**src/rtl/uart_dec_sender.sv**
```systemverilog
// Binary-to-decimal ASCII sender: converts a latched value with double dabble,
// skips leading zeros, then streams digits (and optionally CR LF) to a uart.
module uart_dec_sender #(
    parameter int unsigned WIDTH       = 16,
    parameter int unsigned DIGITS      = 5,
    parameter bit          APPEND_CRLF = 1'b1
) (
    input  logic             clk,
    input  logic             reset_n,
    input  logic             start,
    input  logic [WIDTH-1:0] value,
    output logic             busy,
    output logic             done,
    output logic             transmit,
    output logic [7:0]       tx_byte,
    input  logic             is_transmitting
);

    localparam int unsigned CntW = $clog2(WIDTH + 1);
    localparam int unsigned PtrW = (DIGITS > 1) ? $clog2(DIGITS) : 1;
    localparam int unsigned BcdW = 4 * DIGITS;

    typedef enum logic [2:0] {
        StIdle, StConv, StSkip, StLoad, StWait, StSend, StNext, StFin
    } state_e;

    // Which part of the string is currently being sent.
    typedef enum logic [1:0] {PhDigit, PhCr, PhLf} phase_e;

    state_e            state_q, state_d;
    phase_e            phase_q, phase_d;
    logic [WIDTH-1:0]  shift_q, shift_d;
    logic [BcdW-1:0]   bcd_q, bcd_d, bcd_adj;
    logic [CntW-1:0]   cnt_q, cnt_d;
    logic [PtrW-1:0]   ptr_q, ptr_d, msd, ptr_dec;
    logic [7:0]        byte_q, byte_d;

    // Add-3 correction applied to every nibble before each shift.
    always_comb begin
        bcd_adj = bcd_q;
        for (int unsigned i = 0; i < DIGITS; i++) begin
            if (bcd_q[4*i +: 4] >= 4'd5) begin
                bcd_adj[4*i +: 4] = bcd_q[4*i +: 4] + 4'd3;
            end
        end
    end

    // Index of the most significant nonzero digit; 0 when the value is zero.
    always_comb begin
        msd = '0;
        for (int unsigned i = 1; i < DIGITS; i++) begin
            if (bcd_q[4*i +: 4] != 4'd0) begin
                msd = PtrW'(i);
            end
        end
    end

    assign ptr_dec = ptr_q - 1'b1;

    // Next-state and datapath updates.
    always_comb begin
        state_d = state_q;
        phase_d = phase_q;
        shift_d = shift_q;
        bcd_d   = bcd_q;
        cnt_d   = cnt_q;
        ptr_d   = ptr_q;
        byte_d  = byte_q;
        unique case (state_q)
            StIdle: begin
                if (start) begin
                    shift_d = value;
                    bcd_d   = '0;
                    cnt_d   = '0;
                    phase_d = PhDigit;
                    state_d = StConv;
                end
            end
            StConv: begin
                {bcd_d, shift_d} = {bcd_adj, shift_q} << 1;
                cnt_d = cnt_q + 1'b1;
                if (cnt_q == CntW'(WIDTH - 1)) begin
                    state_d = StSkip;
                end
            end
            StSkip: begin
                // Byte is prepared here so it is already valid during LOAD.
                ptr_d   = msd;
                byte_d  = 8'h30 + {4'h0, bcd_q[4*msd +: 4]};
                state_d = StLoad;
            end
            StLoad: state_d = StWait;
            StWait: begin
                if (is_transmitting) begin
                    state_d = StSend;
                end
            end
            StSend: begin
                if (!is_transmitting) begin
                    state_d = StNext;
                end
            end
            StNext: begin
                if (phase_q == PhDigit && ptr_q != '0) begin
                    ptr_d   = ptr_dec;
                    byte_d  = 8'h30 + {4'h0, bcd_q[4*ptr_dec +: 4]};
                    state_d = StLoad;
                end else if (phase_q == PhDigit && APPEND_CRLF) begin
                    phase_d = PhCr;
                    byte_d  = 8'h0D;
                    state_d = StLoad;
                end else if (phase_q == PhCr) begin
                    phase_d = PhLf;
                    byte_d  = 8'h0A;
                    state_d = StLoad;
                end else begin
                    state_d = StFin;
                end
            end
            StFin: begin
                byte_d  = 8'h00;
                state_d = StIdle;
            end
            default: state_d = StIdle;
        endcase
    end

    // State and datapath registers.
    always_ff @(posedge clk or negedge reset_n) begin
        if (!reset_n) begin
            state_q <= StIdle;
            phase_q <= PhDigit;
            shift_q <= '0;
            bcd_q   <= '0;
            cnt_q   <= '0;
            ptr_q   <= '0;
            byte_q  <= 8'h00;
        end else begin
            state_q <= state_d;
            phase_q <= phase_d;
            shift_q <= shift_d;
            bcd_q   <= bcd_d;
            cnt_q   <= cnt_d;
            ptr_q   <= ptr_d;
            byte_q  <= byte_d;
        end
    end

    assign busy     = (state_q != StIdle);
    assign done     = (state_q == StFin);
    assign transmit = (state_q == StLoad);
    assign tx_byte  = byte_q;

endmodule

```
**config.mk**
```make
export PLATFORM = asap7
export DESIGN_NAME = uart_dec_sender
export DESIGN_NICKNAME = d
export VERILOG_FILES = /design/src/rtl/uart_dec_sender.sv
export SDC_FILE = /design/constraint.sdc
export NUM_CORES = 1
export LEC_CHECK = 0
export ABC_AREA = 1
export BUFFER_PORTS_ARGS = -buffer_cell BUFx4_ASAP7_75t_R
export CAP_MARGIN = 20
export CORE_ASPECT_RATIO = 0.9
export CORE_MARGIN = 2
export CORE_UTILIZATION = 65
export CORNER = BC
export DETAILED_ROUTE_END_ITERATION = 6
export GPL_TIMING_DRIVEN = 0
export PLACE_DENSITY = 0.87
export SETUP_SLACK_MARGIN = 2.0
export SLEW_MARGIN = 20
export SYNTH_ARGS = -nofsm -noshare
export SYNTH_HDL_FRONTEND = slang
export SYNTH_SLANG_ARGS = --single-unit
export TNS_END_PERCENT = 30
```
**constraint.sdc**
```tcl
# times in ps, capacitances in fF
create_clock -name clk -period 390 [get_ports clk]
set_clock_uncertainty 15 [all_clocks]
set_input_delay 78 -clock clk [delete_from_list [all_inputs] [get_ports clk]]
set_output_delay 78 -clock clk [all_outputs]
set_load 0.5 [all_outputs]
```
==> results of run 1 <==
==> cell type report <==
class	instances	area [um2]	area share [%]
multi-input combinational	261	26.6	44.6
timing repair buffer	28	2.86	4.80
tie	56	2.45	4.11
inverter	63	2.99	5.02
clock inverter	1	0.0875	0.147
clock buffer	7	0.773	1.30
tap	60	1.75	2.94
sequential	54	20.5	34.4
buffer	18	1.60	2.69
==> flip-flops by register name, indices dropped and copies added (netlist names) <==
| signal | cells |
|---|---|
| ptr_q | 3 |
| bcd_q | 20 |
| cnt_q | 5 |
| state_q | 3 |
| tx_byte | 5 |
| phase_q | 2 |
| shift_q | 16 |
==> cells in the mapped netlist, types with 3 or more instances <==
library cell,n
INVx1,54
BUFx4f,5
AND3x1,12
NOR2x1,53
OAI21x1,15
AOI21x1,15
XOR2x2,4
NAND2x1,27
BUFx2,8
AO32x1,21
AND2x4,4
INVx2,6
AND2x2,11
BUFx3,5
NAND2x2,7
NOR2x2,4
AO22x1,12
OA211x2,3
OA21x2,12
DFFASRHQNx1,54
AO21x1,54
==> through the flow <==
| stage | std cells | setup WS (ps) | util [%] | power (uW) | cell area, um2 |
|---|---|---|---|---|---|
| after global routing | 548 | 120 | 78.7 | 1560 | 59.6 |
| final | 548 | 128 | 78.7 | 1500 | 59.6 |
| after detailed placement | 540 | 174 | 77.6 | 1390 | 58.7 |
| after CTS | 548 | 127 | 78.7 | 1500 | 59.6 |
| after global placement | 540 | 176 | 77.6 | 1380 | 58.7 |
| after floorplan | 452 | 188 | - | 1250 | 54.1 |
==> power groups by stage <==
stage | Combinational (uW) | Sequential [uW] | Clock [uW]
after detailed placement | 999 | 392 | 0
after floorplan | 871 | 382 | 0
final | 1000 | 387 | 115
after global routing | 1050 | 392 | 121
after CTS | 1000 | 387 | 116
after global placement | 985 | 390 | 0
==> cells by family (layout without fill, tap and decap cells) <==
logic type,after synthesis,count (layout),synth area share [%]
XOR/XNOR,4,4,1.24
AO/OA/AOI/OAI,136,136,27.8
flip-flops,54,54,39.6
other,2,56,0.169
AND/OR/NAND/NOR,121,121,22.4
buffers and inverters,81,117,8.88
==> layer usage <==
layer / up-vias / part of all wire (%) / track usage (%)
M4: 22 / 12 / 2.03
M6: 0 / 0 / 0
M2: 1994 / 36 / 16.8
M3: 273 / 49 / 14.8
M1: 1441 / - / -
M7: - / 0 / 0
M5: 0 / 2.5 / 1.34
==> worst max-delay path by stage <==
stage,slack [ps],cells past startpoint,start,to
floorplan,188,9,bcd_q[10]$_DFFE_PN0P_,tx_byte[2]$_DFFE_PN0P_
global placement,176,7,start,phase_q[0]$_DFFE_PN0P_
detailed placement,174,9,bcd_q[10]$_DFFE_PN0P_,tx_byte[2]$_DFFE_PN0P_
CTS,127,5,state_q[0]$_DFFE_PN0P_,transmit
global route,120,5,state_q[0]$_DFFE_PN0P_,transmit
finish,128,5,state_q[0]$_DFFE_PN0P_,transmit
==> key figures, run 1 <==
Outcome
  • Status: finished, final reports clean

Floorplan
  • Die ar.: 167 um2
  • # IOs: 31
  • CORE AREA: 75.7 um2
  • # rows: 30
  • Chip width: 13.4 um
  • Die Ht: 12.5 um
  • Starting Density: 68.4%

Drt
  • DR pass1 iterations: 4
  • WL final: 985 um
  • M4 wire len: 119 um
  • M2 Routed Length: 352 um
  • DRC violations left: 0
  • DRT antenna net count: 0
  • Avg WL per Cell: 1.80 um
  • Initial DRC Count: 150
  • Via Count: 3730
  • Vias per inst: 6.81
  • M3 WL: 487 um

Yosys
  • Synth area leader: DFFASRHQNx1
  • FF+latch count, synth: 54
  • Sequential fraction of the synthesis area: 39.6%
  • Cell variety after synth: 31
  • Ys Warns: 1
  • Mean Syn Cell Area: 0.130 um2
  • Post-synth top area share: 39.6%
  • Ys async rst share: 100%
  • Post-Synthesis Cells: 398
  • Synth Cell Area: 51.7 um2
  • Top cells by area, synth: DFFASRHQNx1 40%, AO21x1 9.1%, NOR2x1 9.0%, AO32x1 4.7%, INVx1 4.6%
  • Top_reg_cell synth: DFFASRHQNx1

Finish
  • Nets@finish: 507
  • Area grow syn2layout: 15.1%
  • Diodes inserted: 0
  • Commonest cells after routing, fill and taps aside: 54 x INVx1, 54 x AO21x1, 54 x DFFASRHQNx1, 54 x TIEHIx1, 53 x NOR2x1
  • Total of fill cells in the finished design: 393
  • Share of layout cells above drive strength 1: 23.0%

Critical path
  • Arrival @ worst endpoint: 169 ps
  • Crit path cell chain: BUFx4f, INVx4, NAND2x1, NOR2x1, BUFx4
  • CP Data Required Time: 297 ps
  • Critical R2R Capture: tx_byte[2]$_DFFE_PN0P_
  • CP max stage delay: 46 ps
  • Crit Path Max Fanout: 10
  • Critical path type: reg2out
  • Reg2reg path depth: 9
  • Slowest stage cell on the critical path: DFFASRHQNx1
  • Crit path capture type: output pin
  • Startpoint types: flop
  • Reg2reg setup slack: 165 ps
  • Family with the most delay on the worst path: buffers and inverters
  • Buf+Inv Stages, Crit Path: 3
  • R2R Path Start: bcd_q[10]$_DFFE_PN0P_

Worst hold path
  • HP Class: in2async

STA
  • Final Hold Fails: 0
  • Period utilization: 67.2%
  • Final setup vio count: 0
  • Slew Limit Fails: 0
  • RSZ-0062 raised after global routing: false
  • Hold Slack: 23.1 ps
  • Actual slew at the worst max-slew pin: 114 ps
  • Setup_tns: 0 ps
  • Fin crit period: 262 ps
  • Max_slew headroom: 64.3%
  • Max Clk Rate: 3.81 GHz

Clocking
  • Clock latency on the worst-skew pair: 43 ps
  • CTS buffer count: 5
  • TritonCTS clock tree: done
  • Post-CTS Resized: 0
  • CTS root buffer: BUFx2
  • Max Root-Sink Buffers: 2
  • H-tree depth: 2
  • CTS Hold Bufs: 0
  • Setup bufs post-CTS: 0
  • Clk sink count: 54
  • Clk slew on worst S/H paths: 36 ps

Pwr
  • Part of the power in registers: 25.7%
  • Pwr/cell area: 25200 mW/mm2
  • P_sw: 717 uW
  • Pint: 787 uW
  • Static Leak: 0.0304 uW
  • Clock Power Share: 7.6%
  • Combinational fraction of design power: 66.6%
  • Max IR drop VDD: 6.49 mV
  • Switching part of the total power: 47.7%

GRT
  • Gr ovfl total: 0
  • All-Layer GR Usage: 7.22%
  • Vias in the first global route: 3480
  • Largest net degree at the start of global routing: 55
  • Global-route wire length before repair: 1.62 mm

Placed design
  • PortBufs: 28
  • GP Congestion: 0.602
  • DP HPWL: 780 um

Job
  • MaxCap Viol Count: 0
Power figures use the tool's default switching activity.
==> inputs of run 2 (changes only) <==
CORE_UTILIZATION = 55   (was 65)
PLACE_DENSITY = 0.79   (was 0.87)
clock period = 230 ps   (was 390 ps; I/O delays follow)
==> run 2 against run 1 <==
Net effect: cell count increased by 3.3%; total power increased by 71%; largest power group unchanged; via count increased by 1.8%; setup slack got worse by 120 ps; routed wire length increased by 2.6%; clock-buffer cell count decreased by 1; utilization decreased by 12 points; highest routed layer unchanged; register-to-register slack got worse by 160 ps; sequential cell count unchanged; die area increased by 12%; combinational power increased by 75%.
==> key figures, run 2 (synthesis results as in run 1) <==
Outcome
  • Status: finished, final reports clean

Clocking
  • Clk slew on worst S/H paths: 36 ps (about the same)
  • Clk sink count: 54 (unchanged)
  • Clock latency on the worst-skew pair: 44 ps (about the same)
  • Max Root-Sink Buffers: 2 (unchanged)
  • H-tree depth: 2 (unchanged)
  • TritonCTS clock tree: done
  • CTS root buffer: BUFx2
  • CTS buffer count: 5 (unchanged)

Floorplan
  • Die Ht: 13.2 um (+5.9%)
  • # rows: 33 (+10%)
  • CORE AREA: 90.5 um2 (+20%)
  • # IOs: 31 (unchanged)
  • Starting Density: 57.2% (-11 points)
  • Chip width: 14.2 um (+6.1%)
  • Die ar.: 188 um2 (+12%)

STA
  • Max Clk Rate: 4.51 GHz
  • RSZ-0062 raised after global routing: true
  • Setup_tns: 0 ps (unchanged)
  • Period utilization: 96.4%
  • Max_slew headroom: 53.9% (-10 points)
  • Final Hold Fails: 0 (unchanged)
  • Slew Limit Fails: 0 (unchanged)
  • Fin crit period: 222 ps
  • Actual slew at the worst max-slew pin: 147 ps (+33.4 ps)
  • Final setup vio count: 0 (unchanged)

Critical path
  • Crit path capture type: flop
  • Crit Path Max Fanout: 7 (-3)
  • CP Data Required Time: 246 ps (-51 ps)
  • Startpoint types: flop
  • Critical path type: reg2reg
  • Arrival @ worst endpoint: 237 ps (+68 ps)

Pwr
  • Max IR drop VDD: 15.1 mV (+130%)
  • Static Leak: 0.0313 uW (+3.3%)
  • Pwr/cell area: 42300 mW/mm2 (+68%)

GRT
  • Global-route wire length before repair: 1.66 mm (+2.5%)
  • Vias in the first global route: 3434 (-1.3%)
  • All-Layer GR Usage: 6.60% (-0.61 points)
  • Largest net degree at the start of global routing: 55 (unchanged)
  • Gr ovfl total: 0 (unchanged)

Finish
  • Largest register FFs: 20 (unchanged)
  • Share of layout cells above drive strength 1: 25.2% (+2.2 points)
  • Finished Layout Cells: 566 (+3.3%)
  • Biggest register: bcd_q
  • Diodes inserted: 0 (unchanged)
  • Nets@finish: 519 (+2.4%)
  • Biggest regs: bcd_q: 20 flops, shift_q: 16 flops
  • Commonest cells after routing, fill and taps aside: 54 x AO21x1, 54 x DFFASRHQNx1, 54 x TIEHIx1
  • Area grow syn2layout: 17.2%

Placed design
  • DP Cell Count: 546 (+1.1%)
  • DP HPWL: 772 um (-1.1%)
  • PortBufs: 28 (unchanged)
  • GP Congestion: 0.591 (-1.7%)

Drt
  • Initial DRC Count: 108 (-28%)
  • WL final: 1.01 mm (+2.6%)
  • M2 Routed Length: 382 um (+8.5%)
  • M3 WL: 488 um (+0.21%)
  • Avg WL per Cell: 1.79 um (-0.62%)
  • Via Count: 3796 (+1.8%)
  • DRC violations left: 0 (unchanged)
  • DRT antenna net count: 0 (unchanged)
  • Vias per inst: 6.71 (-1.5%)
  • DR pass1 iterations: 3 (-1)
  • M4 wire len: 106 um (-11%)

Job
  • MaxCap Viol Count: 0 (unchanged)

Worst hold path
  • HP Class: in2async
==> run 2: cell types whose count changed in the layout (fill, tap and decap cells not counted), sizes merged <==
cell,before,now
BUF,53,64
INV,64,65
==> run 2: what timing repair did <==
| action | CTS | global route |
|---|---|---|
| hold buffers | 1 | 1 |
| pin swaps | 0 | 0 |
| endpoints found under the hold margin | 2 | 1 |
| resized for setup | 1 | 4 |
| setup endpoints to repair | 2 | 5 |
| setup buffers | 0 | 10 |
==> run 2: path summary, 6_finish.rpt <==
| kind | from | to | slack, ps | depth (start not counted) |
|---|---|---|---|---|
| setup / recovery | bcd_q[10]$_DFFE_PN0P_ | tx_byte[2]$_DFFE_PN0P_ | 8 | 9 |
| hold reg to reg | tx_byte[3]$_DFFE_PN0P_ | tx_byte[3]$_DFFE_PN0P_ | 25 | 1 |
| min in group clk | start | shift_q[0]$_DFFE_PN0P_ | 7 | 2 |
| hold / removal | reset_n | tx_byte[4]$_DFFE_PN0P_ | 1 | 2 |
| setup reg to reg | bcd_q[10]$_DFFE_PN0P_ | tx_byte[2]$_DFFE_PN0P_ | 8 | 9 |
| max in group asynchronous | reset_n | bcd_q[13]$_DFFE_PN0P_ | 148 | 2 |
==> run 2: cell type report <==
cell class | count | area (um2)
clock buffer | 6 | 0.437
sequential | 54 | 20.5
fill | 501 | 29.8
tie | 56 | 2.45
timing repair buffer | 40 | 3.88
buffer | 18 | 1.69
multi-input combinational | 261 | 26.6
tap | 66 | 1.92
clock inverter | 2 | 0.160
inverter | 63 | 3.00
==> run 2: power breakdown <==
part | total [uW] | switching (uW) | internal, uW
clock | 158 | 117 | 41.3
combinational | 1750 | 974 | 780
sequential | 654 | 141 | 514
==> run 2: layer usage <==
metal | GRT usage (%) | vias up | part of all wire (%)
M7 | 0 | - | 0
M6 | 0 | 0 | 0
M5 | 1.78 | 0 | 3.3
M4 | 1.63 | 22 | 10
M3 | 12.7 | 240 | 48
M2 | 16.2 | 2069 | 38
M1 | - | 1465 | -
==> run 2: per-stage QoR <==
step | area, um2 | utilization (%) | power (uW) | worst slack [ps] | hold WS [ps]
2_1_floorplan | 54.1 | - | 2130 | 27.7 | 14.1
3_3_place_gp | 58.9 | 65.1 | 2340 | 16.5 | 24.7
3_5_place_dp | 58.9 | 65.1 | 2360 | 13.9 | 25.2
4_1_cts | 59.6 | 65.9 | 2520 | 2.59 | 2.05
5_1_grt | 60.7 | 67.1 | 2680 | 0.615 | 2.67
6_report | 60.7 | 67.1 | 2570 | 8.33 | 1.00
==> run 2: worst max-delay path: stages, from the launching register on <==
cell and delay [ps]:
DFFASRHQNx1 60, NAND2x2 22, NOR2x2 16, NAND2x1 14
AOI21x1 22, NOR2x1 15, NOR2x1 12, AOI21x1 11
OAI21x1 9, AOI21x1 9
==> inputs of run 3 (changes only) <==
GPL_TIMING_DRIVEN = 1   (was 0)
==> run 3 against run 2 <==
Net effect: setup slack got worse by 1.4 ps; global-route usage decreased by 0.23 points; sequential cell count unchanged; clock-buffer cell count unchanged; sequential share of layout area decreased by 0.073 points; sequential power decreased by 1%; critical path depth decreased by 5; register-to-register slack about the same; clock power increased by 13%; cell area increased by 0.22%.
==> key figures, run 3 (synthesis results as in run 1) <==
Pwr
  • Pwr/cell area: 42200 mW/mm2 (-0.33%)
  • Max IR drop VDD: 13.0 mV (-14%)
  • Static Leak: 0.0319 uW (+1.7%)
  • Overall Power: 2560 uW (-0.12%)

Floorplan
  • Chip width: 14.2 um (unchanged)
  • # IOs: 31 (unchanged)
  • # rows: 33 (unchanged)
  • CORE AREA: 90.5 um2 (unchanged)
  • Starting Density: 57.2% (unchanged)
  • Die ar.: 188 um2 (unchanged)
  • Die Ht: 13.2 um (unchanged)

Finish
  • Largest register FFs: 20 (unchanged)
  • Diodes inserted: 0 (unchanged)
  • Total of fill cells in the finished design: 495 (-1.2%)
  • Area grow syn2layout: 17.5%
  • Biggest register: bcd_q
  • Share of layout cells above drive strength 1: 24.8% (-0.35 points)
  • Biggest regs: bcd_q: 20 flops, shift_q: 16 flops
  • Commonest cells after routing, fill and taps aside: 54 x INVx1, 54 x AO21x1, 54 x DFFASRHQNx1, 54 x TIEHIx1, 53 x NOR2x1
  • Nets@finish: 518 (-0.19%)

Clocking
  • Max Root-Sink Buffers: 2 (unchanged)
  • TritonCTS clock tree: done
  • Clk sink count: 54 (unchanged)
  • H-tree depth: 2 (unchanged)
  • Clock latency on the worst-skew pair: 45 ps (about the same)
  • CTS root buffer: BUFx2
  • Clk slew on worst S/H paths: 39 ps (+3 ps)
  • CTS buffer count: 5 (unchanged)

STA
  • RSZ-0062 raised after global routing: true
  • Final setup vio count: 0 (unchanged)
  • Actual slew at the worst max-slew pin: 114 ps (-33.3 ps)
  • Max Clk Rate: 4.48 GHz (-0.63%)
  • Max_slew headroom: 64.3% (+10 points)
  • Fin crit period: 223 ps (+1.40 ps)
  • Setup_tns: 0 ps (unchanged)
  • Slew Limit Fails: 0 (unchanged)
  • Final Hold Fails: 0 (unchanged)
  • Period utilization: 97.0% (+0.61 points)

Drt
  • DR pass1 iterations: 4 (+1)
  • Via Count: 3755 (-1.1%)
  • DRT antenna net count: 0 (unchanged)
  • DRC violations left: 0 (unchanged)
  • Avg WL per Cell: 1.74 um (-2.5%)
  • Vias per inst: 6.65 (-0.91%)
  • Initial DRC Count: 83 (-23%)
  • WL final: 984 um (-2.7%)

Critical path
  • R2R Path Start: state_q[1]$_DFFE_PN0P_
  • Critical path type: reg2out
  • Crit Path Max Fanout: 4 (-3)
  • CP Data Required Time: 169 ps (-77 ps)
  • Reg2reg path depth: 11 (+2)
  • Crit path capture type: output pin
  • Startpoint types: flop
  • Worst Setup EP: busy
  • Critical Path Start: state_q[1]$_DFFE_PN0P_
  • Critical R2R Capture: tx_byte[1]$_DFFE_PN0P_
  • Arrival @ worst endpoint: 162 ps (-75 ps)
  • Reg2reg setup slack: 7 ps (about the same)

GRT
  • Largest net degree at the start of global routing: 55 (unchanged)
  • All-Layer GR Usage: 6.37% (-0.23 points)
  • Global-route wire length before repair: 1.61 mm (-3.3%)
  • Vias in the first global route: 3441 (+0.20%)
  • Gr ovfl total: 0 (unchanged)

Job
  • MaxCap Viol Count: 0 (unchanged)

Placed design
  • DP HPWL: 769 um (-0.43%)
  • GP Congestion: 0.617 (+4.3%)
  • PortBufs: 28 (unchanged)

Worst hold path
  • HP Class: in2async

Outcome
  • Status: finished, final reports clean
==> run 3: cell types whose count changed in the layout (fill, tap and decap cells not counted) <==
cell | previous run | this run
BUFx4 | 28 | 25
BUFx8 | 0 | 1
INVx2 | 7 | 6
INVx3 | 2 | 1
BUFx3 | 15 | 24
INVx1 | 53 | 54
BUFx2 | 16 | 7
BUFx4f | 2 | 3
INVx5 | 0 | 1
==> run 3: report_power, final <==
group	total (uW)	internal, uW	switching [uW]
clock	178	57.1	121
combinational	1740	773	965
sequential	647	514	134
==> run 3: critical path, stage by stage, from the launching register on <==
cell	delay [ps]
DFFASRHQNx1	55
BUFx3	17
AND3x1	20
INVx1	10
BUFx4f	14
==> run 3: through the flow <==
step           setup slack [ps]  instance area, um2  util (%)  cells  hold slack [ps]
2_1_floorplan              27.7                54.1         -    452             14.1
3_3_place_gp               22.8                58.9      65.1    545             24.4
3_5_place_dp               18.7                58.9      65.1    545             25.0
4_1_cts                   0.425                60.1      66.5    559             1.14
5_1_grt                   0.122                60.8      67.2    565             1.55
6_report                   6.93                60.8      67.2    565             3.88
==> run 3: final cells by class <==
| type | instances | area [um2] | share of cell area (%) |
|---|---|---|---|
| inverters | 63 | 2.99 | 4.92 |
| well taps | 66 | 1.92 | 3.17 |
| clock inverters | 2 | 0.190 | 0.312 |
| tie cells | 56 | 2.45 | 4.03 |
| repair buffers | 57 | 5.58 | 9.19 |
| clock buffers | 6 | 0.539 | 0.888 |
| flip-flops and latches | 54 | 20.5 | 33.7 |
| multi-input cells | 261 | 26.6 | 43.8 |
==> run 3: per-layer routing <==
layer | share of wire, % | track usage (%) | wire, um
M2 | 39 | 15.2 | 379
M3 | 48 | 12.3 | 473
M4 | 9.8 | 1.71 | 96
M5 | 3.6 | 1.82 | 35
M6 | 0 | 0 | 0
M7 | 0 | 0 | 0
==> run 3: worst min path at each step <==
stage,endpoint,slack (ps),depth (start not counted)
2_1_floorplan,bcd_q[0]$_DFFE_PN0P_,14,0
3_3_place_gp,cnt_q[1]$_DFFE_PN0P_,24,1
3_5_place_dp,cnt_q[1]$_DFFE_PN0P_,25,1
4_1_cts,shift_q[0]$_DFFE_PN0P_,1,2
5_1_grt,shift_q[0]$_DFFE_PN0P_,2,2
6_report,ptr_q[2]$_DFFE_PN0P_,4,2
==> run 3: repair_timing <==
action / CTS / global route
setup buffers: 5 / 5
pin swaps: 0 / 1
resized for setup: 0 / 5
cloned: 0 / 0
endpoints found under the setup margin: 3 / 3
endpoints found under the hold margin: 5 / 1
hold buffers: 1 / 1
